Note: the PDK is modified. The flow below ran on ASAP7 with modified .lib files, in which the cells' delays, pin capacitances and power were randomly rescaled. The results are therefore not those of the original ASAP7. The other PDK files (.lef, .gds, wire RC) are unchanged.

<file path="config.mk">
export PLATFORM = asap7
export DESIGN_NAME = fft_burst_ctrl_flat
export DESIGN_NICKNAME = d
export VERILOG_FILES = /design/src/rtl/fft_burst_if.sv /design/src/rtl/fft_burst_ctrl.sv /design/src/flat_wrapper.sv
export SDC_FILE = /design/constraint.sdc
export NUM_CORES = 1
export LEC_CHECK = 0
export BUFFER_PORTS_ARGS = -buffer_cell BUFx2_ASAP7_75t_R
export CAP_MARGIN = 20
export CORE_MARGIN = 2
export CORE_UTILIZATION = 45
export CORNER = TC
export CTS_BUF_LIST = BUFx4_ASAP7_75t_R BUFx8_ASAP7_75t_R BUFx16f_ASAP7_75t_R
export DETAILED_ROUTE_END_ITERATION = 16
export PLACE_DENSITY = 0.67
export SLEW_MARGIN = 20
export SYNTH_ARGS = -nofsm -noshare
export SYNTH_HDL_FRONTEND = slang
export SYNTH_SLANG_ARGS = --single-unit
export TC_NLDM_LIB_FILES = /design/modified/asap7sc7p5t_AO_RVT_TT_nldm_211120.lib /design/modified/asap7sc7p5t_INVBUF_RVT_TT_nldm_220122.lib /design/modified/asap7sc7p5t_OA_RVT_TT_nldm_211120.lib /design/modified/asap7sc7p5t_SIMPLE_RVT_TT_nldm_211120.lib /design/modified/asap7sc7p5t_SEQ_RVT_TT_nldm_220123.lib
</file>
<file path="constraint.sdc">
# times in ps, capacitances in fF
create_clock -name clk -period 1340 [get_ports clk]
set_input_delay 268 -clock clk [delete_from_list [all_inputs] [get_ports clk]]
set_output_delay 268 -clock clk [all_outputs]
set_load 0.5 [all_outputs]
</file>
<file path="src/rtl/fft_burst_if.sv">
// Handshake bundle between the FFT burst controller and its sample source,
// input buffer, compute core and output stage.
interface fft_burst_if #(
  parameter int unsigned ADDR_WIDTH = 9
) ();
  logic                  s_axi_valid;
  logic                  s_axi_last;
  logic                  s_axi_ready;
  logic                  wr_en;
  logic [ADDR_WIDTH-1:0] wr_addr;
  logic                  core_start;
  logic                  core_inverse;
  logic                  core_done;
  logic                  out_start;
  logic                  out_done;

  // Controller side
  modport master (
    input  s_axi_valid, s_axi_last, core_done, out_done,
    output s_axi_ready, wr_en, wr_addr, core_start, core_inverse, out_start
  );

  // Environment side (source, buffer, core, output stage)
  modport slave (
    output s_axi_valid, s_axi_last, core_done, out_done,
    input  s_axi_ready, wr_en, wr_addr, core_start, core_inverse, out_start
  );
endinterface

</file>
<file path="src/rtl/fft_burst_ctrl.sv">
// Burst sequencer for an FFT engine: loads N samples into the input buffer,
// kicks the compute core, then hands the result to the output stage.
module fft_burst_ctrl #(
  parameter int unsigned ADDR_WIDTH = 9,
  parameter int unsigned MIN_POINTS = 8
) (
  input  logic                  clk,
  input  logic                  rst_n,
  input  logic                  enable,
  input  logic                  soft_abort,
  input  logic [ADDR_WIDTH:0]   cfg_points,
  input  logic                  cfg_inverse,
  fft_burst_if.master           bus,
  output logic                  busy,
  output logic                  err_len,
  output logic [15:0]           burst_cnt
);

  localparam int unsigned CNT_W = ADDR_WIDTH + 1;
  localparam logic [CNT_W-1:0] MIN_LEN    = CNT_W'(MIN_POINTS);
  localparam logic [CNT_W-1:0] MAX_POINTS = CNT_W'(2 ** ADDR_WIDTH);

  typedef enum logic [1:0] {IDLE, LOAD, COMPUTE, DRAIN} state_e;

  state_e           state_q, state_d;
  logic [CNT_W-1:0] len_q, len_d;
  logic [CNT_W-1:0] beat_q, beat_d;
  logic             inv_q, inv_d;
  logic             err_q, err_d;
  logic             core_start_q, core_start_d;
  logic             out_start_q, out_start_d;
  logic             busy_q, busy_d;
  logic [15:0]      burst_cnt_q, burst_cnt_d;

  logic             cfg_legal_c;
  logic             accept_c;
  logic             final_beat_c;

  // Legal lengths are powers of two within [MIN_POINTS, 2^ADDR_WIDTH]
  always_comb begin
    cfg_legal_c = (cfg_points >= MIN_LEN) && (cfg_points <= MAX_POINTS) &&
                  ((cfg_points & (cfg_points - CNT_W'(1))) == '0);
  end

  assign accept_c     = (state_q == LOAD) && bus.s_axi_valid;
  assign final_beat_c = (beat_q == (len_q - CNT_W'(1)));

  always_comb begin
    state_d      = state_q;
    len_d        = len_q;
    beat_d       = beat_q;
    inv_d        = inv_q;
    err_d        = err_q;
    core_start_d = 1'b0;
    out_start_d  = 1'b0;
    burst_cnt_d  = burst_cnt_q;

    case (state_q)
      IDLE: begin
        if (enable) begin
          len_d = cfg_points;
          inv_d = cfg_inverse;
          if (cfg_legal_c) begin
            err_d   = 1'b0;
            beat_d  = '0;
            state_d = LOAD;
          end else begin
            err_d = 1'b1;
          end
        end
      end
      LOAD: begin
        if (accept_c) begin
          beat_d = beat_q + CNT_W'(1);
          if (final_beat_c) begin
            state_d      = COMPUTE;
            core_start_d = 1'b1;
            if (!bus.s_axi_last) err_d = 1'b1;
          end else if (bus.s_axi_last) begin
            err_d   = 1'b1;
            state_d = IDLE;
          end
        end
      end
      COMPUTE: begin
        if (bus.core_done) begin
          state_d     = DRAIN;
          out_start_d = 1'b1;
        end
      end
      DRAIN: begin
        if (bus.out_done) begin
          burst_cnt_d = burst_cnt_q + 16'd1;
          state_d     = IDLE;
        end
      end
      default: state_d = IDLE;
    endcase

    // Abort overrides everything but keeps status and latched config
    if (soft_abort) begin
      state_d      = IDLE;
      beat_d       = '0;
      len_d        = len_q;
      inv_d        = inv_q;
      err_d        = err_q;
      core_start_d = 1'b0;
      out_start_d  = 1'b0;
      burst_cnt_d  = burst_cnt_q;
    end

    busy_d = (state_d != IDLE);
  end

  always_ff @(posedge clk or negedge rst_n) begin
    if (!rst_n) begin
      state_q      <= IDLE;
      len_q        <= '0;
      beat_q       <= '0;
      inv_q        <= 1'b0;
      err_q        <= 1'b0;
      core_start_q <= 1'b0;
      out_start_q  <= 1'b0;
      busy_q       <= 1'b0;
      burst_cnt_q  <= '0;
    end else begin
      state_q      <= state_d;
      len_q        <= len_d;
      beat_q       <= beat_d;
      inv_q        <= inv_d;
      err_q        <= err_d;
      core_start_q <= core_start_d;
      out_start_q  <= out_start_d;
      busy_q       <= busy_d;
      burst_cnt_q  <= burst_cnt_d;
    end
  end

  // Ready and write strobe decode the LOAD state so a beat lands the same cycle
  assign bus.s_axi_ready  = (state_q == LOAD);
  assign bus.wr_en        = accept_c;
  assign bus.wr_addr      = beat_q[ADDR_WIDTH-1:0];
  assign bus.core_start   = core_start_q;
  assign bus.core_inverse = inv_q;
  assign bus.out_start    = out_start_q;

  assign busy      = busy_q;
  assign err_len   = err_q;
  assign burst_cnt = burst_cnt_q;

endmodule

</file>
<file path="src/flat_wrapper.sv">
// flat-port wrapper written by rule: the top's interface ports become plain ports
module fft_burst_ctrl_flat 
#(
  parameter int unsigned ADDR_WIDTH = 9,
  parameter int unsigned MIN_POINTS = 8
)
  (clk, rst_n, enable, soft_abort, cfg_points, cfg_inverse, busy, err_len, burst_cnt, bus_s_axi_valid, bus_s_axi_last, bus_core_done, bus_out_done, bus_s_axi_ready, bus_wr_en, bus_wr_addr, bus_core_start, bus_core_inverse, bus_out_start);
  fft_burst_if #(.ADDR_WIDTH(ADDR_WIDTH)) bus_i ();
  input  logic clk;
  input  logic rst_n;
  input  logic enable;
  input  logic soft_abort;
  input  logic [ADDR_WIDTH:0] cfg_points;
  input  logic cfg_inverse;
  output logic busy;
  output logic err_len;
  output logic [15:0] burst_cnt;
  input wire logic [$bits(bus_i.s_axi_valid)-1:0] bus_s_axi_valid;
  input wire logic [$bits(bus_i.s_axi_last)-1:0] bus_s_axi_last;
  input wire logic [$bits(bus_i.core_done)-1:0] bus_core_done;
  input wire logic [$bits(bus_i.out_done)-1:0] bus_out_done;
  output wire logic [$bits(bus_i.s_axi_ready)-1:0] bus_s_axi_ready;
  output wire logic [$bits(bus_i.wr_en)-1:0] bus_wr_en;
  output wire logic [$bits(bus_i.wr_addr)-1:0] bus_wr_addr;
  output wire logic [$bits(bus_i.core_start)-1:0] bus_core_start;
  output wire logic [$bits(bus_i.core_inverse)-1:0] bus_core_inverse;
  output wire logic [$bits(bus_i.out_start)-1:0] bus_out_start;
  assign bus_i.s_axi_valid = bus_s_axi_valid;
  assign bus_i.s_axi_last = bus_s_axi_last;
  assign bus_i.core_done = bus_core_done;
  assign bus_i.out_done = bus_out_done;
  assign bus_s_axi_ready = bus_i.s_axi_ready;
  assign bus_wr_en = bus_i.wr_en;
  assign bus_wr_addr = bus_i.wr_addr;
  assign bus_core_start = bus_i.core_start;
  assign bus_core_inverse = bus_i.core_inverse;
  assign bus_out_start = bus_i.out_start;
  fft_burst_ctrl #(.ADDR_WIDTH(ADDR_WIDTH), .MIN_POINTS(MIN_POINTS)) u_core (.clk(clk), .rst_n(rst_n), .enable(enable), .soft_abort(soft_abort), .cfg_points(cfg_points), .cfg_inverse(cfg_inverse), .bus(bus_i), .busy(busy), .err_len(err_len), .burst_cnt(burst_cnt));
endmodule
</file>
<file path="asap7_excerpts/config.mk">
# Excerpt of asap7/config.mk
# The design's config.mk overrides what is set with ?=.
export DONT_USE_CELLS          = *x1p*_ASAP7* *xp*_ASAP7*
export DONT_USE_CELLS          += SDF* ICG*
export PLACE_DENSITY ?= 0.60
export MIN_ROUTING_LAYER       ?= M2
export MIN_CLK_ROUTING_LAYER   ?= M4
export MAX_ROUTING_LAYER       ?= M7
</file>
<file path="asap7_excerpts/tech.lef">
# Excerpt of asap7/lef/asap7_tech_1x_201209.lef
LAYER M2
  TYPE ROUTING ;
  DIRECTION HORIZONTAL ;
  WIDTH 0.018 ;
  PITCH 0.045 0.036 ;
END M2
LAYER M3
  TYPE ROUTING ;
  DIRECTION VERTICAL ;
  PITCH 0.036 ;
  WIDTH 0.018 ;
END M3
LAYER M4
  TYPE ROUTING ;
  DIRECTION HORIZONTAL ;
  PITCH 0.048 ;
  WIDTH 0.024 ;
END M4
LAYER M5
  TYPE ROUTING ;
  DIRECTION VERTICAL ;
  PITCH 0.048 ;
  WIDTH 0.024 ;
END M5
LAYER M6
  TYPE ROUTING ;
  DIRECTION HORIZONTAL ;
  PITCH 0.064 ;
  WIDTH 0.032 ;
END M6
LAYER M7
  TYPE ROUTING ;
  DIRECTION VERTICAL ;
  PITCH 0.064 ;
  WIDTH 0.032 ;
  TYPE ROUTING ;
  DIRECTION VERTICAL ;
END M7
# Excerpt of asap7/lef/asap7sc7p5t_28_R_1x_220121a.lef
SITE asap7sc7p5t
  CLASS CORE ;
  SIZE 0.054 BY 0.270 ;
END asap7sc7p5t
</file>
<file path="asap7_excerpts/setRC.tcl">
# Excerpt of asap7/setRC.tcl
# Resistance in kohm and capacitance in fF, per um of wire. Final timing uses extracted values instead.
set_layer_rc -layer M2 -resistance 4.62311E-02 -capacitance 1.84542E-01
set_layer_rc -layer M3 -resistance 3.63251E-02 -capacitance 1.53955E-01
set_layer_rc -layer M4 -resistance 2.03083E-02 -capacitance 1.89434E-01
set_layer_rc -layer M5 -resistance 1.93005E-02 -capacitance 1.71593E-01
set_layer_rc -layer M6 -resistance 1.18619E-02 -capacitance 1.76146E-01
set_layer_rc -layer M7 -resistance 1.25311E-02 -capacitance 1.47030E-01
set_wire_rc -signal -resistance 3.23151E-02 -capacitance 1.73323E-01
set_wire_rc -clock -resistance 5.13971E-02 -capacitance 1.44549E-01
</file>
<file path="asap7_excerpts/modified/cells.lib">
/* Modified .lib (not the original ASAP7 values) */
/* Excerpt of the modified library that the flow read. Cells: for some kinds of gate, the type with
   the most instances after synthesis of run 1. Some cells of the worst setup path after synthesis
   of run 1 are included. Some of that path's arcs have their delay table, with only the index
   points near the path's slews and loads. Where several tables fit an arc's edges, the slowest sets
   its delay; tables that set no delay on this path are left out. The other tables are samples, cut
   to their first index points. All files have the units and conditions of the first. Everything
   else is left out. */
/* /design/modified/asap7sc7p5t_AO_RVT_TT_nldm_211120.lib (modified) */
library (asap7sc7p5t_AO_RVT_TT_nldm_211120) {
  delay_model : table_lookup;
  capacitive_load_unit (1,ff);
  leakage_power_unit : "1pW";
  time_unit : "1ps";
  voltage_unit : "1V";
  nom_voltage : 0.7;
  lu_table_template (delay_template_7x7_x1) {
    variable_1 : input_net_transition;
    variable_2 : total_output_net_capacitance;
  }
  cell (AO21x1_ASAP7_75t_R) {
    area : 0.08748;
    leakage_power () {
      value : 145.6;
    }
    pin (Y) {
      direction : output;
      function : "(A1 * A2) + (B)";
      timing () {
        related_pin : "A1";
        timing_sense : positive_unate;
        timing_type : combinational;
        cell_rise (delay_template_7x7_x1) {
          index_1 ("5, 10");
          index_2 ("0.72, 1.44, 2.88");
          values ( \
            "19.6893, 23.5539, 30.5761", \
            "20.9976, 24.8603, 31.8761" \
          );
        }
      }
    }
    pin (A1) {
      direction : input;
      capacitance : 0.700592;
      rise_capacitance : 0.700592;
      fall_capacitance : 0.689824;
    }
    pin (A2) {
      direction : input;
      capacitance : 0.718225;
      rise_capacitance : 0.718225;
      fall_capacitance : 0.717709;
    }
    pin (B) {
      direction : input;
      capacitance : 0.719129;
      rise_capacitance : 0.711283;
      fall_capacitance : 0.719129;
    }
  }
}
/* /design/modified/asap7sc7p5t_INVBUF_RVT_TT_nldm_220122.lib (modified) */
library (asap7sc7p5t_INVBUF_RVT_TT_nldm_211120) {
  lu_table_template (delay_template_7x7_x1) {
    variable_1 : input_net_transition;
    variable_2 : total_output_net_capacitance;
  }
  power_lut_template (power_template_7x7_x1) {
    variable_1 : input_transition_time;
    variable_2 : total_output_net_capacitance;
  }
  cell (BUFx2_ASAP7_75t_R) {
    area : 0.0729;
    leakage_power () {
      value : 180.082;
    }
    pin (Y) {
      direction : output;
      function : "A";
      timing () {
        related_pin : "A";
        timing_sense : positive_unate;
        timing_type : combinational;
        cell_rise (delay_template_7x7_x1) {
          index_1 ("5, 10");
          index_2 ("1.44, 2.88, 5.76");
          values ( \
            "12.1688, 14.5512, 18.8445", \
            "13.4461, 15.7785, 20.1504" \
          );
        }
      }
    }
    pin (A) {
      direction : input;
      capacitance : 0.630449;
      rise_capacitance : 0.630449;
      fall_capacitance : 0.630391;
    }
  }
  cell (INVx1_ASAP7_75t_R) {
    area : 0.04374;
    leakage_power () {
      value : 46.0429;
    }
    pin (Y) {
      direction : output;
      function : "!A";
      timing () {
        related_pin : "A";
        timing_sense : negative_unate;
        timing_type : combinational;
        cell_rise (delay_template_7x7_x1) {
          index_1 ("5, 10, 20");
          index_2 ("0.72, 1.44");
          values ( \
            "4.90408, 6.98729", \
            "6.17655, 8.24729", \
            "8.23117, 10.8407" \
          );
        }
      }
      internal_power () {
        related_pin : "A";
        rise_power (power_template_7x7_x1) {
          index_1 ("5, 10, 20");
          index_2 ("0.72, 1.44");
          values ( \
            "0.114281, 0.117272", \
            "0.109263, 0.112084", \
            "0.107503, 0.109286" \
          );
        }
      }
    }
    pin (A) {
      direction : input;
      capacitance : 0.700519;
      rise_capacitance : 0.700519;
      fall_capacitance : 0.700201;
    }
  }
}
/* /design/modified/asap7sc7p5t_OA_RVT_TT_nldm_211120.lib (modified) */
library (asap7sc7p5t_OA_RVT_TT_nldm_211120) {
  lu_table_template (delay_template_7x7_x1) {
    variable_1 : input_net_transition;
    variable_2 : total_output_net_capacitance;
  }
  cell (OAI21x1_ASAP7_75t_R) {
    area : 0.11664;
    leakage_power () {
      value : 194.718;
    }
    pin (Y) {
      direction : output;
      function : "(!A1 * !A2) + (!B)";
      timing () {
        related_pin : "A1";
        timing_sense : negative_unate;
        timing_type : combinational;
        cell_rise (delay_template_7x7_x1) {
          index_1 ("5, 10, 20");
          index_2 ("0.72, 1.44, 2.88");
          values ( \
            "12.3979, 15.8177, 22.6046", \
            "14.2183, 17.6724, 24.5022", \
            "17.9942, 21.6276, 28.4812" \
          );
        }
      }
    }
    pin (A1) {
      direction : input;
      capacitance : 1.27926;
      rise_capacitance : 1.27926;
      fall_capacitance : 1.26161;
    }
    pin (A2) {
      direction : input;
      capacitance : 1.09537;
      rise_capacitance : 1.09537;
      fall_capacitance : 1.09529;
    }
    pin (B) {
      direction : input;
      capacitance : 1.43829;
      rise_capacitance : 1.43583;
      fall_capacitance : 1.43829;
    }
  }
}
/* /design/modified/asap7sc7p5t_SIMPLE_RVT_TT_nldm_211120.lib (modified) */
library (asap7sc7p5t_SIMPLE_RVT_TT_nldm_211120) {
  lu_table_template (delay_template_7x7_x1) {
    variable_1 : input_net_transition;
    variable_2 : total_output_net_capacitance;
  }
  power_lut_template (power_template_7x7_x1) {
    variable_1 : input_transition_time;
    variable_2 : total_output_net_capacitance;
  }
  cell (AND3x1_ASAP7_75t_R) {
    area : 0.08748;
    leakage_power () {
      value : 113.859;
    }
    pin (Y) {
      direction : output;
      function : "(A * B * C)";
      timing () {
        related_pin : "A";
        timing_sense : positive_unate;
        timing_type : combinational;
        cell_rise (delay_template_7x7_x1) {
          index_1 ("5, 10, 20");
          index_2 ("0.72, 1.44");
          values ( \
            "15.9893, 18.7505", \
            "16.9353, 19.731", \
            "19.0275, 21.7428" \
          );
        }
      }
    }
    pin (A) {
      direction : input;
      capacitance : 0.589755;
      rise_capacitance : 0.589102;
      fall_capacitance : 0.589755;
    }
    pin (B) {
      direction : input;
      capacitance : 0.553015;
      rise_capacitance : 0.553015;
      fall_capacitance : 0.541101;
    }
    pin (C) {
      direction : input;
      capacitance : 0.55229;
      rise_capacitance : 0.55229;
      fall_capacitance : 0.539277;
    }
  }
  cell (MAJx2_ASAP7_75t_R) {
    area : 0.13122;
    leakage_power () {
      value : 176.977;
    }
    pin (Y) {
      direction : output;
      function : "(A * B) + (A * C) + (B * C)";
      timing () {
        related_pin : "A";
        timing_sense : positive_unate;
        timing_type : combinational;
        cell_rise (delay_template_7x7_x1) {
          index_1 ("5, 10, 20");
          index_2 ("1.44, 2.88");
          values ( \
            "26.822, 31.5815", \
            "28.6478, 33.3978", \
            "32.6515, 37.3829" \
          );
        }
      }
    }
    pin (A) {
      direction : input;
      capacitance : 0.651404;
      rise_capacitance : 0.651007;
      fall_capacitance : 0.651404;
    }
    pin (B) {
      direction : input;
      capacitance : 1.2292;
      rise_capacitance : 1.21946;
      fall_capacitance : 1.2292;
    }
    pin (C) {
      direction : input;
      capacitance : 1.04532;
      rise_capacitance : 1.04532;
      fall_capacitance : 1.04441;
    }
  }
  cell (NAND2x1_ASAP7_75t_R) {
    area : 0.08748;
    leakage_power () {
      value : 62.0401;
    }
    pin (Y) {
      direction : output;
      function : "(!A) + (!B)";
      timing () {
        related_pin : "A";
        timing_sense : negative_unate;
        timing_type : combinational;
        cell_rise (delay_template_7x7_x1) {
          index_1 ("5, 10, 20");
          index_2 ("0.72, 1.44");
          values ( \
            "9.96202, 12.8076", \
            "11.6088, 14.5478", \
            "15.1207, 18.0043" \
          );
        }
      }
    }
    pin (A) {
      direction : input;
      capacitance : 1.34665;
      rise_capacitance : 1.34665;
      fall_capacitance : 1.2974;
    }
    pin (B) {
      direction : input;
      capacitance : 1.34685;
      rise_capacitance : 1.34483;
      fall_capacitance : 1.34685;
    }
  }
  cell (NOR2x1_ASAP7_75t_R) {
    area : 0.08748;
    leakage_power () {
      value : 77.9597;
    }
    pin (Y) {
      direction : output;
      function : "(!A * !B)";
      timing () {
        related_pin : "A";
        timing_sense : negative_unate;
        timing_type : combinational;
        cell_rise (delay_template_7x7_x1) {
          index_1 ("5, 10, 20");
          index_2 ("0.72, 1.44, 2.88");
          values ( \
            "6.7422, 8.78036, 12.7955", \
            "7.83449, 9.88874, 13.9248", \
            "9.56874, 11.8546, 15.9123" \
          );
        }
      }
    }
    pin (A) {
      direction : input;
      capacitance : 1.29175;
      rise_capacitance : 1.24323;
      fall_capacitance : 1.29175;
    }
    pin (B) {
      direction : input;
      capacitance : 1.31216;
      rise_capacitance : 1.31216;
      fall_capacitance : 1.30898;
    }
  }
  cell (OR2x2_ASAP7_75t_R) {
    area : 0.08748;
    pin (Y) {
      direction : output;
      function : "(A) + (B)";
      timing () {
        related_pin : "B";
        timing_sense : positive_unate;
        timing_type : combinational;
        cell_fall (delay_template_7x7_x1) {
          index_1 ("5, 10");
          index_2 ("1.44, 2.88");
          values ( \
            "27.743, 31.9397", \
            "29.4004, 33.5774" \
          );
        }
      }
    }
    pin (A) {
      direction : input;
      capacitance : 0.547254;
      rise_capacitance : 0.535095;
      fall_capacitance : 0.547254;
    }
    pin (B) {
      direction : input;
      capacitance : 0.562425;
      rise_capacitance : 0.562425;
      fall_capacitance : 0.561124;
    }
  }
  cell (OR3x1_ASAP7_75t_R) {
    area : 0.08748;
    leakage_power () {
      value : 99.7744;
    }
    pin (Y) {
      direction : output;
      function : "(A) + (B) + (C)";
      timing () {
        related_pin : "C";
        timing_sense : positive_unate;
        timing_type : combinational;
        cell_fall (delay_template_7x7_x1) {
          index_1 ("10, 20, 40, 80");
          index_2 ("0.72, 1.44, 2.88");
          values ( \
            "35.4703, 39.8584, 47.1176", \
            "38.0183, 42.4002, 49.6295", \
            "42.5175, 46.9427, 54.2219", \
            "48.9598, 53.573, 61.105" \
          );
        }
      }
    }
    pin (A) {
      direction : input;
      capacitance : 0.63883;
      rise_capacitance : 0.63883;
      fall_capacitance : 0.636565;
    }
    pin (B) {
      direction : input;
      capacitance : 0.597307;
      rise_capacitance : 0.585082;
      fall_capacitance : 0.597307;
    }
    pin (C) {
      direction : input;
      capacitance : 0.597616;
      rise_capacitance : 0.584251;
      fall_capacitance : 0.597616;
    }
  }
  cell (OR4x1_ASAP7_75t_R) {
    area : 0.10206;
    pin (Y) {
      direction : output;
      function : "(A) + (B) + (C) + (D)";
      timing () {
        related_pin : "D";
        timing_sense : positive_unate;
        timing_type : combinational;
        cell_fall (delay_template_7x7_x1) {
          index_1 ("40, 80");
          index_2 ("1.44, 2.88, 5.76");
          values ( \
            "57.3746, 65.3825, 78.8536", \
            "63.504, 71.8295, 85.5207" \
          );
        }
      }
    }
    pin (A) {
      direction : input;
      capacitance : 0.643869;
      rise_capacitance : 0.643869;
      fall_capacitance : 0.639898;
    }
    pin (B) {
      direction : input;
      capacitance : 0.596003;
      rise_capacitance : 0.58436;
      fall_capacitance : 0.596003;
    }
    pin (C) {
      direction : input;
      capacitance : 0.591599;
      rise_capacitance : 0.579991;
      fall_capacitance : 0.591599;
    }
    pin (D) {
      direction : input;
      capacitance : 0.612611;
      rise_capacitance : 0.599175;
      fall_capacitance : 0.612611;
    }
  }
  cell (OR5x1_ASAP7_75t_R) {
    area : 0.11664;
    pin (Y) {
      direction : output;
      function : "(A) + (B) + (C) + (D) + (E)";
      timing () {
        related_pin : "D";
        timing_sense : positive_unate;
        timing_type : combinational;
        cell_fall (delay_template_7x7_x1) {
          index_1 ("5, 10, 20");
          index_2 ("2.88, 5.76, 11.52");
          values ( \
            "68.9244, 83.393, 108.411", \
            "70.3007, 84.7893, 109.859", \
            "72.7748, 87.2416, 112.31" \
          );
        }
      }
      timing () {
        related_pin : "E";
        timing_sense : positive_unate;
        timing_type : combinational;
        cell_fall (delay_template_7x7_x1) {
          index_1 ("40, 80");
          index_2 ("2.88, 5.76, 11.52");
          values ( \
            "77.4149, 91.8814, 116.92", \
            "83.5547, 98.1544, 123.296" \
          );
        }
      }
    }
    pin (A) {
      direction : input;
      capacitance : 0.557994;
      rise_capacitance : 0.557994;
      fall_capacitance : 0.556521;
    }
    pin (B) {
      direction : input;
      capacitance : 0.50724;
      rise_capacitance : 0.494808;
      fall_capacitance : 0.50724;
    }
    pin (C) {
      direction : input;
      capacitance : 0.505446;
      rise_capacitance : 0.492658;
      fall_capacitance : 0.505446;
    }
    pin (D) {
      direction : input;
      capacitance : 0.506127;
      rise_capacitance : 0.493604;
      fall_capacitance : 0.506127;
    }
    pin (E) {
      direction : input;
      capacitance : 0.54642;
      rise_capacitance : 0.53299;
      fall_capacitance : 0.54642;
    }
  }
  cell (TIEHIx1_ASAP7_75t_R) {
    area : 0.04374;
    leakage_power () {
      value : 0.622551;
    }
    pin (H) {
      direction : output;
      function : "1";
    }
  }
  cell (XNOR2x1_ASAP7_75t_R) {
    area : 0.17496;
    pin (Y) {
      direction : output;
      function : "(A * B) + (!A * !B)";
      timing () {
        related_pin : "B";
        timing_sense : negative_unate;
        timing_type : combinational;
        when : "!A";
        cell_rise (delay_template_7x7_x1) {
          index_1 ("20, 40");
          index_2 ("0.72, 1.44, 2.88");
          values ( \
            "17.746, 21.7153, 28.9472", \
            "22.2829, 26.9974, 35.3411" \
          );
        }
      }
    }
    pin (A) {
      direction : input;
      capacitance : 1.88425;
      rise_capacitance : 1.84309;
      fall_capacitance : 1.88425;
    }
    pin (B) {
      direction : input;
      capacitance : 1.88027;
      rise_capacitance : 1.86675;
      fall_capacitance : 1.88027;
    }
  }
  cell (XNOR2x2_ASAP7_75t_R) {
    area : 0.16038;
    leakage_power () {
      value : 229.441;
    }
    pin (Y) {
      direction : output;
      function : "(A * B) + (!A * !B)";
      internal_power () {
        related_pin : "B";
        when : "!A";
        rise_power (power_template_7x7_x1) {
          index_1 ("5, 10, 20");
          index_2 ("1.44, 2.88");
          values ( \
            "0.323196, 0.328369", \
            "0.320583, 0.325542", \
            "0.316735, 0.321694" \
          );
        }
      }
    }
    pin (A) {
      direction : input;
      capacitance : 1.20609;
      rise_capacitance : 1.20081;
      fall_capacitance : 1.20609;
    }
    pin (B) {
      direction : input;
      capacitance : 1.16603;
      rise_capacitance : 1.16603;
      fall_capacitance : 1.03635;
    }
  }
}
/* /design/modified/asap7sc7p5t_SEQ_RVT_TT_nldm_220123.lib (modified) */
library (asap7sc7p5t_SEQ_RVT_TT_nldm_220123) {
  lu_table_template (delay_template_7x7) {
    variable_1 : input_net_transition;
    variable_2 : total_output_net_capacitance;
  }
  power_lut_template (passive_power_template_7x1) {
    variable_1 : input_transition_time;
  }
  cell (DFFASRHQNx1_ASAP7_75t_R) {
    area : 0.37908;
    leakage_power () {
      value : 225.073;
    }
    pin (QN) {
      direction : output;
      function : "IQN";
      timing () {
        related_pin : "CLK";
        timing_sense : non_unate;
        timing_type : rising_edge;
        cell_rise (delay_template_7x7) {
          index_1 ("5, 10, 20");
          index_2 ("0.72, 1.44");
          values ( \
            "53.3374, 58.7315", \
            "55.1311, 60.5234", \
            "58.6207, 64.031" \
          );
        }
      }
    }
    pin (CLK) {
      direction : input;
      capacitance : 0.541592;
      rise_capacitance : 0.541592;
      fall_capacitance : 0.539482;
      internal_power () {
        when : "(!D * !RESETN * !SETN * !QN)";
        rise_power (passive_power_template_7x1) {
          index_1 ("5, 10, 20");
          values ( \
            "0.250993, 0.248262, 0.243674" \
          );
        }
      }
    }
    pin (D) {
      direction : input;
      capacitance : 0.657164;
      rise_capacitance : 0.657164;
      fall_capacitance : 0.653743;
    }
    pin (RESETN) {
      direction : input;
      capacitance : 0.865554;
      rise_capacitance : 0.865554;
      fall_capacitance : 0.862669;
    }
    pin (SETN) {
      direction : input;
      capacitance : 1.26296;
      rise_capacitance : 1.26037;
      fall_capacitance : 1.26296;
    }
    ff (IQN,IQNN) {
      clear : "!SETN";
      clocked_on : "CLK";
      next_state : "!D";
      preset : "!RESETN";
    }
  }
}
</file>
# results with the modified .lib
==> Cells and area after synthesis of run 1, for the excerpt's cell types <==
{ "synth_cell_usage": {"columns": ["cell_type", "count", "total_area_um2"], "rows": [
  ["INVx1", 44, 1.925],
  ["DFFASRHQNx1", 43, 16.300],
  ["AO21x1", 22, 1.925],
  ["XNOR2x2", 21, 3.368],
  ["BUFx2", 21, 1.531],
  ["NOR2x1", 19, 1.662],
  ["AND3x1", 14, 1.225],
  ["OAI21x1", 12, 1.400],
  ["OR3x1", 12, 1.050],
  ["NAND2x1", 11, 0.962],
  ["OR4x1", 6, 0.612],
  ["OR2x2", 5, 0.437],
  ["OR5x1", 4, 0.467],
  ["XNOR2x1", 1, 0.175],
  ["MAJx2", 1, 0.131],
  ["TIEHIx1", 1, 0.044],
  ["other types (11)", 53, 6.138],
  ["all cells", 290, 39.351]
]} }

==> Worst setup path after synthesis of run 1, arc by arc <==
OpenSTA, ideal clock, no wires.
{ "synth_launch": {"path_kind": "input to register", "input_arrival_ps": 268.0} }
{ "synth_arcs": {"columns": ["cell_type", "pins", "edges", "input_transition_ps", "load_cap_fF", "cell_delay_ps", "out_arrival_ps"], "rows": [
  ["OR2x2", "B -> Y", "fall -> fall", 0.0, 0.51, 23.4, 291.4],
  ["OR5x1", "D -> Y", "fall -> fall", 10.1, 3.75, 74.7, 366.0],
  ["OR5x1", "E -> Y", "fall -> fall", 45.4, 3.56, 81.6, 447.7],
  ["OR4x1", "D -> Y", "fall -> fall", 44.0, 3.56, 69.2, 516.9],
  ["OR4x1", "D -> Y", "fall -> fall", 40.6, 2.94, 65.8, 582.7],
  ["OR3x1", "C -> Y", "fall -> fall", 35.9, 2.53, 51.5, 634.2],
  ["XNOR2x1", "B -> Y", "fall -> rise", 29.6, 0.66, 19.5, 653.7]
]} }
{ "synth_capture": {"t_arrival_ps": 653.7, "required_time_ps": 1310.9, "path_slack_ps": 657.2} }

# results with the modified .lib
==> results of run 1 <==
## registers in the layout (all words and copies together), names as in the netlist
register and flops:
u_core.beat_q 10, u_core.burst_cnt 16, u_core.bus.core_inverse 1, u_core.bus.core_start 1, u_core.bus.out_start 1, u_core.busy 1, u_core.err_len 1, u_core.len_q 10
u_core.state_q 2
## logic make-up after synthesis
kind of cell / Yosys count
fa+ha+maj: 1
xor+xnor: 26
flops: 43
other cells: 1
compound gates: 63
buf+inv: 65
simple gates: 91
## critical path, delay by kind of cell
family        cells  cell delay (ps)
simple gates      6              386
xor+xnor          1               20
buf+inv           1               16
## synth_stat cells (all sizes together) (5+ instances only)
master / number
DFFASRHQN: 43
OA21: 9
NOR2: 19
OR2: 5
NAND2: 11
OAI21: 12
AND4: 8
OA211: 7
OR3: 12
AND2: 11
INV: 44
AND3: 14
OR4: 6
AO21: 22
BUF: 21
XNOR2: 22
## power by group through the flow
stage	Combinational, uW	Sequential (uW)	Clock, uW
2_1_floorplan	14.8	30.6	0
3_3_place_gp	16.9	32.0	0
3_5_place_dp	17.1	32.0	0
4_1_cts	17.1	31.3	24.1
5_1_grt	18.1	31.5	25.1
6_report	17.0	31.3	23.8
## routing by layer
| layer | global-route usage (%) | vias to the layer above | wire length (um) |
|---|---|---|---|
| M3 | 9.40 | 117 | 341 |
| M7 | 0 | - | 0 |
| M2 | 10.6 | 1473 | 290 |
| M1 | - | 1067 | - |
| M5 | 2.13 | 0 | 36 |
| M4 | 1.57 | 37 | 49 |
| M6 | 0 | 0 | 0 |
## final timing paths
check | start | slack (ps) | end
hold reg to reg | u_core.burst_cnt[15] | 68 | u_core.burst_cnt[15]
max in group asynchronous | rst_n | 1058 | u_core.err_len
min in group asynchronous | rst_n | 244 | u_core.beat_q[1]
setup / recovery | soft_abort | 668 | u_core.burst_cnt[15]
hold / removal | u_core.burst_cnt[15] | 68 | u_core.burst_cnt[15]
setup reg to reg | u_core.state_q[1] | 782 | u_core.burst_cnt[15]
## stage by stage
step	total power (uW)	instance area, sq um	std cells	hold slack (ps)
6_report	72.0	46.4	437	67.6
5_1_grt	74.8	46.4	437	70.0
4_1_cts	72.5	46.4	437	68.2
3_5_place_dp	49.1	45.3	429	69.1
3_3_place_gp	48.9	45.3	429	69.0
2_1_floorplan	45.4	41.2	332	65.9
## cell type report
cell class	instances	area [sq um]	share of cell area, %
Multi-Input combinational cell	181	19.6	42.1
Sequential cell	43	16.3	35.1
Timing Repair Buffer	50	3.65	7.86
Tap cell	68	1.98	4.27
Inverter	44	1.92	4.15
Tie cell	43	1.88	4.05
Clock buffer	7	1.01	2.17
Clock inverter	1	0.102	0.220
==> run summary, run 1 <==
POWER AND IR DROP
----------------------------------------------------------------------------
Portion of total power attributed to combinational logic               23.6%
Internal Pwr Total                                                   43.3 uW
Power per cell area                                             1550 nW/um^2
Sw Share                                                               39.9%
Net switching power of the design                                    28.7 uW
Leakage power figure                                               0.0343 uW
Share of power burned in registers                                     43.4%
Worst vdd ir                                                          447 uV
Clk network pwr share                                                  33.0%

LOGIC SYNTHESIS
----------------------------------------------------------------------------
Prevailing post-synth register cell                             DFFASRHQNx1_ASAP7_75t_R
Leading cell types by total area after synthesis                DFFASRHQNx1_ASAP7_75t_R, XNOR2x2_ASAP7_75t_R, AO21x1_ASAP7_75t_R
Share of synthesized area occupied by flip-flops and latches           41.4%
Share of Yosys cell area claimed by the top area cell type             41.4%
Dominant combinational cell family by area after synthesis      simple AND/OR/NAND/NOR gates
Adder-Cell Fraction of Synth Area                                     0.333%
Synthesized area                                                  39.4 sq um
Post-synth ARST share                                                   100%
Distinct cell type count of the synthesized netlist                       27
Synthesis warning total                                                    1
Post-synthesis xor/xnor area fraction                                  10.6%
Average instance area after synthesis                            0.136 sq um
Largest area contributor in the synthesized netlist             DFFASRHQNx1_ASAP7_75t_R
Synthesized instance count                                               290
Fraction of the mapped netlist area in compound gates                  17.5%
Flip-flop and latch count after synthesis                                 43
Share of synthesized cell area in and, or, nand and nor gates          21.2%

SETUP PATH
----------------------------------------------------------------------------
Slowest stage cell, crit path                                   OR5x1_ASAP7_75t_R
Largest fanout on the critical path                                        5
Reg2reg path depth                                                         7
Data arrival time at the worst-slack endpoint                         694 ps
Cell chain of the critical path                                 BUFx2 > OR2x2 > OR5x1 > OR5x1 > OR4x1 > OR4x1 > OR3x1 > XNOR2x1
Biggest cell delay along the critical path                             86 ps
Category of the most critical setup path                              in2reg
Nature of the critical path endpoint                               flip-flop
Startpoint kind of the worst setup timing path                     input pin
Worst path required time                                             1362 ps

CELLS AND AREA
----------------------------------------------------------------------------
Top library cells by usage in the layout, fill and taps aside   BUFx2_ASAP7_75t_R, INVx1_ASAP7_75t_R, DFFASRHQNx1_ASAP7_75t_R, TIEHIx1_ASAP7_75t_R, AO21x1_ASAP7_75t_R
Number of fill cells in the layout                                       490
Most common library cell in the layout ignoring fill and taps   BUFx2_ASAP7_75t_R
Antenna fix cells                                                          0
Nets@finish                                                              387
Final Util                                                             54.4%
Area added between synthesis and finish                                17.9%
Share of post-route cells with drive strength above 1                  31.4%

CTS
----------------------------------------------------------------------------
# Post-CTS Setup Buffers                                                   0
CTS root buffer                                                 BUFx4_ASAP7_75t_R
CTS Hold Buffers Added                                                     0
Clock latency at the later pin of the worst-skew pair                  42 ps
H-tree Lvls                                                                2
Inserted Clock Buffers                                                     5
Number of sinks on the clock net                                          43
TritonCTS clock tree                                                   built
Reg clk slew, reported paths                                           22 ps
Post-CTS sizing                                                            0
Worst-case clock buffer depth                                              2

DRT
----------------------------------------------------------------------------
Post-route ant nets                                                        0
Total wirelength of the detailed-routed design                        716 um
First-pass iteration count of the detailed router                          2
Per-cell via count in the routed design                                 6.16
Drt wl/cell                                                          1.64 um
Initial drt markers                                                       69
Number of remaining DRC errors                                             0
Via count                                                              2,694

TIMING
----------------------------------------------------------------------------
Period utilisation layout                                              50.1%
Total negative setup slack                                              0 ps
Slew at the pin with the worst max-slew slack                         177 ps
Total count of hold-check failures in the final report                     0
Final count of pins violating max slew                                     0
Highest clock rate                                                  1490 MHz
RSZ-0062 raised after global routing                                      no
Final clock skew                                                     3.66 ps
Total setup violations reported at the end of the flow                     0
Tightest slew margin relative to the limit                             44.6%
Final min period                                                      672 ps
Final setup margin                                                    668 ps

GLOBAL ROUTE
----------------------------------------------------------------------------
Total global-route track usage                                         4.84%
Largest net degree at the start of global routing                         44
GR Overflow Total                                                          0
First-pass GRT wire length                                           1.14 mm
Vias in the first global route                                         2,376

RUN STATUS
----------------------------------------------------------------------------
Status                                                          complete, no violations

PLACE
----------------------------------------------------------------------------
Half-perimeter wire length after placement                            565 um
Pre-CTS setup slack                                                   617 ps
Buffers on Ports                                                          50
Final GP Congestion                                                    0.539

MIN PATH
----------------------------------------------------------------------------
Min-Delay Path Depth                                                       2
Worst min-delay path class                                           reg2reg

DIE
----------------------------------------------------------------------------
Effective utilization at floorplan                                     46.2%
Vertical die dimension                                               13.4 um
Core footprint                                                    85.3 sq um
Number of top-level pins                                                  51
Placement Rows                                                            34
Total Die Area                                                     178 sq um
Die span in x                                                        13.4 um

JOB
----------------------------------------------------------------------------
Number of max-capacitance violations reported                              0

(Power assumes the default switching activity.)
==> run 2, diff against run 1 <==
==> constraint.sdc (replaced) <==
# times in ps, capacitances in fF
create_clock -name clk -period 656 [get_ports clk]
set_input_delay 131.2 -clock clk [delete_from_list [all_inputs] [get_ports clk]]
set_output_delay 131.2 -clock clk [all_outputs]
set_load 0.5 [all_outputs]
# results with the modified .lib
==> run 2 against run 1 <==
  * Cell count grew 0.46%
  * Power grew 100%
  * Design area is essentially flat
  * Global-route usage grew 0.13 points
  * Sequential power grew 100%
  * Clock-buffer cell count shrank 1
  * Flip-flop and latch count is the same
  * Combinational power grew 100%
  * Sequential share of layout area is essentially flat
  * Clock skew shrank 0.74 ps
  * Worst hold slack lost 0.17 ps
==> run summary, run 2 (synthesis results as in run 1) <==
CELLS AND AREA
----------------------------------------------------------------------------
Area added between synthesis and finish                                18.0%
Area taken by multi-input logic gates                             19.6 sq um
FF+latch area                                                     16.3 sq um
Share of post-route cells with drive strength above 1                  31.8%
Total non-filler cell area in the finished layout                 46.4 sq um
Number of flip-flops under the largest register name                      16
Number of fill cells in the layout                                       492
Antenna fix cells                                                          0
Most common library cell in the layout ignoring fill and taps   BUFx2_ASAP7_75t_R
Nets@finish                                                              389
Top library cells by usage in the layout, fill and taps aside   BUFx2_ASAP7_75t_R, INVx1_ASAP7_75t_R, DFFASRHQNx1_ASAP7_75t_R, TIEHIx1_ASAP7_75t_R, AO21x1_ASAP7_75t_R

POWER AND IR DROP
----------------------------------------------------------------------------
Net switching power of the design                                    58.6 uW
Clk network pwr share                                                  31.7%
Worst vdd ir                                                          898 uV
Leakage power figure                                               0.0344 uW
Power per cell area                                             3110 nW/um^2
Portion of total power attributed to combinational logic               24.1%
Sw Share                                                               40.6%
Internal Pwr Total                                                   85.7 uW
Share of power burned in registers                                     44.3%

TIMING
----------------------------------------------------------------------------
Final setup margin                                                    124 ps
Final count of pins violating max slew                                     0
Final min period                                                      532 ps
Slew at the pin with the worst max-slew slack                         155 ps
Total negative setup slack                                              0 ps
Total setup violations reported at the end of the flow                     0
Total count of hold-check failures in the final report                     0
RSZ-0062 raised after global routing                                      no
Final clock skew                                                     2.92 ps
Tightest slew margin relative to the limit                             51.5%
Period utilisation layout                                              81.2%
Highest clock rate                                                  1880 MHz

DRT
----------------------------------------------------------------------------
Via count                                                              2,661
Per-cell via count in the routed design                                 6.06
Number of remaining DRC errors                                             0
Post-route ant nets                                                        0
Initial drt markers                                                       88
First-pass iteration count of the detailed router                          4
Drt wl/cell                                                          1.64 um
Total wirelength of the detailed-routed design                        720 um

GLOBAL ROUTE
----------------------------------------------------------------------------
Largest net degree at the start of global routing                         44
Total global-route track usage                                         4.98%
Vias in the first global route                                         2,440
GR Overflow Total                                                          0
First-pass GRT wire length                                           1.18 mm

SETUP PATH
----------------------------------------------------------------------------
CP bufs+invs                                                               1
Biggest cell delay along the critical path                             86 ps
Data arrival time at the worst-slack endpoint                         555 ps
Cell chain of the critical path                                 BUFx2 > OR2x2 > OR5x1 > OR5x1 > OR4x1 > OR4x1 > OR3x1 > XNOR2x1
R2r endpoint                                                    u_core.burst_cnt[15]
Largest fanout on the critical path                                        5
Nature of the critical path endpoint                               flip-flop
Slowest stage cell, crit path                                   OR5x1_ASAP7_75t_R
Reg2reg path depth                                                         8
Startpoint of the worst setup timing path                         soft_abort
Flop-to-flop setup slack                                              141 ps
Worst path required time                                              678 ps
Startpoint kind of the worst setup timing path                     input pin
Critical path's top delay family                                simple AND/OR/NAND/NOR gates
Startpoint of the most critical register-to-register path       u_core.state_q[1]
Category of the most critical setup path                              in2reg

JOB
----------------------------------------------------------------------------
Number of max-capacitance violations reported                              0

DIE
----------------------------------------------------------------------------
Core footprint                                                    85.3 sq um
Effective utilization at floorplan                                     46.2%
Vertical die dimension                                               13.4 um
Number of top-level pins                                                  51
Placement Rows                                                            34
Die span in x                                                        13.4 um
Total Die Area                                                     178 sq um

CTS
----------------------------------------------------------------------------
Reg clk slew, reported paths                                           22 ps
Worst-case clock buffer depth                                              2
TritonCTS clock tree                                                   built
H-tree Lvls                                                                2
Post-CTS sizing                                                            0
Inserted Clock Buffers                                                     5
CTS root buffer                                                 BUFx4_ASAP7_75t_R
Clock latency at the later pin of the worst-skew pair                  42 ps
CTS Hold Buffers Added                                                     0
Number of sinks on the clock net                                          43
# Post-CTS Setup Buffers                                                   0

PLACE
----------------------------------------------------------------------------
Half-perimeter wire length after placement                            578 um
Final GP Congestion                                                    0.543
Pre-CTS setup slack                                                  71.9 ps
Standard cell area after detailed placement                       45.5 sq um
Buffers on Ports                                                          50

MIN PATH
----------------------------------------------------------------------------
Min-Delay Path Depth                                                       2
Hold Startpoint                                                 u_core.burst_cnt[15]
Worst min-delay path class                                           reg2reg
Hold Path End                                                   u_core.burst_cnt[15]

RUN STATUS
----------------------------------------------------------------------------
Status                                                          complete, no violations

[run 2: cell types whose count changed in the layout (fill, tap and decap cells not counted)]
cell,delta
INVx3_ASAP7_75t_R,+2
BUFx3_ASAP7_75t_R,+2
INVx5_ASAP7_75t_R,-1
BUFx8_ASAP7_75t_R,-1
[run 2: worst max-delay path by stage]
stage                                       to  slack, ps  depth (start not counted)
final                     u_core.burst_cnt[15]        124                          8
after floorplan           u_core.burst_cnt[15]        110                          7
after CTS                 u_core.burst_cnt[15]        123                          8
after global placement    u_core.burst_cnt[15]         77                          8
after global routing      u_core.burst_cnt[15]        112                          8
after detailed placement  u_core.burst_cnt[15]         72                          8
[run 2: layout make-up]
class	count	share of cell area, %
inverters	44	4.14
repair buffers	52	8.23
well taps	68	4.27
clock buffers	6	1.79
tie cells	43	4.05
clock inverters	2	0.314
flip-flops and latches	43	35.1
multi-input cells	181	42.1
[run 2: per-stage QoR]
| stage | total power, uW | hold WS (ps) | utilization [%] | std cells |
|---|---|---|---|---|
| after global placement | 99.9 | 69.2 | 53.3 | 431 |
| after CTS | 146 | 68.8 | 54.5 | 439 |
| after detailed placement | 100 | 69.4 | 53.3 | 431 |
| after floorplan | 92.7 | 65.9 | - | 332 |
| after global routing | 150 | 71.3 | 54.5 | 439 |
| final | 144 | 67.4 | 54.5 | 439 |
[run 2: routing by layer]
metal | up-vias | wire, um | global-route usage (%)
M2 | 1438 | 280 | 10.9
M3 | 118 | 348 | 9.86
M4 | 35 | 58 | 1.73
M1 | 1070 | - | -
M6 | 0 | 0 | 0
M7 | - | 0 | 0
M5 | 0 | 33 | 1.77
[run 2: worst min-delay path: cells and delay by family (launching register included)]
kind                   cells  cell delay [ps]
buffers and inverters      1               13
XOR/XNOR                   1               13
flip-flops                 1               58
[run 2: power by group through the flow]
| stage | clock (uW) | sequential [uW] | combinational, uW |
|---|---|---|---|
| global placement | 0 | 65.3 | 34.6 |
| finish | 45.7 | 63.9 | 34.7 |
| detailed placement | 0 | 65.4 | 35.0 |
| floorplan | 0 | 62.6 | 30.1 |
| CTS | 46.6 | 64.0 | 35.0 |
| global route | 48.6 | 64.5 | 37.3 |
==> run 3, diff against run 2 <==
--- a/config.mk
+++ b/config.mk
@@ -12,7 +12,7 @@
 export CORNER = TC
 export CTS_BUF_LIST = BUFx4_ASAP7_75t_R BUFx8_ASAP7_75t_R BUFx16f_ASAP7_75t_R
 export DETAILED_ROUTE_END_ITERATION = 16
-export PLACE_DENSITY = 0.67
+export PLACE_DENSITY = 0.7
 export SLEW_MARGIN = 20
 export SYNTH_ARGS = -nofsm -noshare
 export SYNTH_HDL_FRONTEND = slang
==> constraint.sdc (replaced) <==
# times in ps, capacitances in fF
create_clock -name clk -period 450 [get_ports clk]
set_input_delay 90 -clock clk [delete_from_list [all_inputs] [get_ports clk]]
set_output_delay 90 -clock clk [all_outputs]
set_load 0.5 [all_outputs]
# results with the modified .lib
==> run 3 against run 2 <==
  * Non-clock buffer count up 10
  * Register-to-register slack got worse by 110 ps
  * Critical path depth shrank 1
  * Clock power grew 25%
  * Utilization increased by 0.79 points
  * Clock skew up 0.44 ps
  * Flip-flop and latch count unchanged
  * Largest cell class unchanged
==> run summary, run 3 (synthesis results as in run 1) <==
DRT
----------------------------------------------------------------------------
Per-cell via count in the routed design                                 6.18
Total wirelength of the detailed-routed design                        759 um
Drt wl/cell                                                          1.69 um
Via count                                                              2,777
Post-route ant nets                                                        0
First-pass iteration count of the detailed router                          4
Number of remaining DRC errors                                             0
Initial drt markers                                                       86

CTS
----------------------------------------------------------------------------
Clock latency at the later pin of the worst-skew pair                  41 ps
Reg clk slew, reported paths                                           19 ps
Worst-case clock buffer depth                                              2
# Post-CTS Setup Buffers                                                   0
H-tree Lvls                                                                2
Post-CTS sizing                                                            0
Number of sinks on the clock net                                          43
TritonCTS clock tree                                                   built
CTS root buffer                                                 BUFx4_ASAP7_75t_R
Inserted Clock Buffers                                                     5
CTS Hold Buffers Added                                                     0

TIMING
----------------------------------------------------------------------------
Final count of pins violating max slew                                     0
Total count of hold-check failures in the final report                     0
Hold_ws                                                              55.9 ps
Final min period                                                      420 ps
Tightest slew margin relative to the limit                             48.7%
RSZ-0062 raised after global routing                                      no
Total setup violations reported at the end of the flow                     0
Final clock skew                                                     3.36 ps
Highest clock rate                                                  2380 MHz
Period utilisation layout                                              93.4%
Slew at the pin with the worst max-slew slack                         164 ps

RUN STATUS
----------------------------------------------------------------------------
Status                                                          complete, no violations

CELLS AND AREA
----------------------------------------------------------------------------
Antenna fix cells                                                          0
Number of fill cells in the layout                                       493
Share of post-route cells with drive strength above 1                  33.6%
Final Util                                                             55.2%
Number of flip-flops under the largest register name                      16
Area added between synthesis and finish                                19.7%
Most common library cell in the layout ignoring fill and taps   BUFx2_ASAP7_75t_R
Top library cells by usage in the layout, fill and taps aside   BUFx2_ASAP7_75t_R, INVx1_ASAP7_75t_R, DFFASRHQNx1_ASAP7_75t_R, TIEHIx1_ASAP7_75t_R, AO21x1_ASAP7_75t_R
Nets@finish                                                              399

DIE
----------------------------------------------------------------------------
Total Die Area                                                     178 sq um
Effective utilization at floorplan                                     46.2%
Placement Rows                                                            34
Vertical die dimension                                               13.4 um
Number of top-level pins                                                  51
Die span in x                                                        13.4 um
Core footprint                                                    85.3 sq um

GLOBAL ROUTE
----------------------------------------------------------------------------
Total global-route track usage                                         5.20%
Vias in the first global route                                         2,575
First-pass GRT wire length                                           1.23 mm
GR Overflow Total                                                          0
Largest net degree at the start of global routing                         44

MIN PATH
----------------------------------------------------------------------------
Worst min-delay path class                                            in2reg

SETUP PATH
----------------------------------------------------------------------------
Largest fanout on the critical path                                        2
Startpoint kind of the worst setup timing path                     flip-flop
Worst path required time                                              471 ps
Data arrival time at the worst-slack endpoint                         441 ps
Nature of the critical path endpoint                               flip-flop
Category of the most critical setup path                             reg2reg

JOB
----------------------------------------------------------------------------
Number of max-capacitance violations reported                              0

POWER AND IR DROP
----------------------------------------------------------------------------
Sw Share                                                               40.6%
Net switching power of the design                                    82.0 uW
Share of power burned in registers                                     45.7%
Leakage power figure                                               0.0364 uW
Internal Pwr Total                                                    120 uW
Power per cell area                                             4290 nW/um^2
Portion of total power attributed to combinational logic               25.9%
Clk network pwr share                                                  28.4%
Worst vdd ir                                                         1730 uV

PLACE
----------------------------------------------------------------------------
Buffers on Ports                                                          50
Half-perimeter wire length after placement                            590 um
Final GP Congestion                                                    0.557

[run 3: cell count changes in the layout (fill, tap and decap cells not counted)]
cell	change
BUFx3_ASAP7_75t_R	+10
BUFx4_ASAP7_75t_R	+2
INVx3_ASAP7_75t_R	-2
BUFx16f_ASAP7_75t_R	-1
INVx2_ASAP7_75t_R	+1
[run 3: critical path, cell delays in order (launching register included)]
cell,delay [ps]
DFFASRHQNx1_ASAP7_75t_R,66
OR2x2_ASAP7_75t_R,35
OR5x1_ASAP7_75t_R,63
OR5x1_ASAP7_75t_R,57
OR4x1_ASAP7_75t_R,55
OR4x1_ASAP7_75t_R,54
OR3x1_ASAP7_75t_R,49
XNOR2x1_ASAP7_75t_R,20
[run 3: power by group through the flow]
stage | sequential [uW] | clock [uW] | combinational, uW
after floorplan | 91.2 | 0 | 43.9
after global placement | 94.3 | 0 | 51.9
after detailed placement | 94.5 | 0 | 52.5
after CTS | 92.5 | 58.5 | 52.7
after global routing | 93.1 | 61.8 | 56.2
final | 92.4 | 57.3 | 52.5
[run 3: metrics by stage]
stage / cells / instance area [sq um] / power (uW) / setup WS [ps] / setup TNS (ps)
floorplan: 332 / 41.2 / 135 / -45.1 / -90.4
global placement: 441 / 46.3 / 146 / -5.88 / -5.88
detailed placement: 441 / 46.3 / 147 / -7.07 / -7.07
CTS: 449 / 47.1 / 204 / 26.9 / 0
global route: 449 / 47.1 / 211 / 16.4 / 0
finish: 449 / 47.1 / 202 / 29.7 / 0
[run 3: area by class of cell]
| class | instances | area (sq um) | area share, % |
|---|---|---|---|
| clock buffers | 7 | 0.714 | 1.52 |
| clock inverters | 1 | 0.0583 | 0.124 |
| inverters | 44 | 1.92 | 4.09 |
| multi-input cells | 181 | 19.6 | 41.5 |
| flip-flops and latches | 43 | 16.3 | 34.6 |
| well taps | 68 | 1.98 | 4.21 |
| tie cells | 43 | 1.88 | 3.99 |
| repair buffers | 62 | 4.69 | 9.97 |
[run 3: routing by layer]
| layer | vias to the layer above | global-route usage [%] | part of all wire (%) | routed length (um) |
|---|---|---|---|---|
| M1 | 1091 | - | - | - |
| M2 | 1518 | 12.0 | 41 | 309 |
| M3 | 145 | 9.81 | 47 | 355 |
| M4 | 23 | 1.93 | 8.8 | 67 |
| M5 | 0 | 1.70 | 3.6 | 27 |
| M6 | 0 | 0 | 0 | 0 |
| M7 | - | 0 | 0 | 0 |
[run 3: final timing paths]
kind / from / endpoint / slack (ps) / cells past startpoint
worst max-delay path: u_core.burst_cnt[0] / u_core.burst_cnt[15] / 30 / 7
worst min-delay path: bus_core_done / u_core.bus.out_start / 56 / 2
worst max register to register: u_core.burst_cnt[0] / u_core.burst_cnt[15] / 30 / 7
worst min register to register: u_core.burst_cnt[15] / u_core.burst_cnt[15] / 67 / 2
max in group asynchronous: rst_n / u_core.beat_q[7] / 344 / 1
min in group asynchronous: rst_n / u_core.burst_cnt[10] / 65 / 1
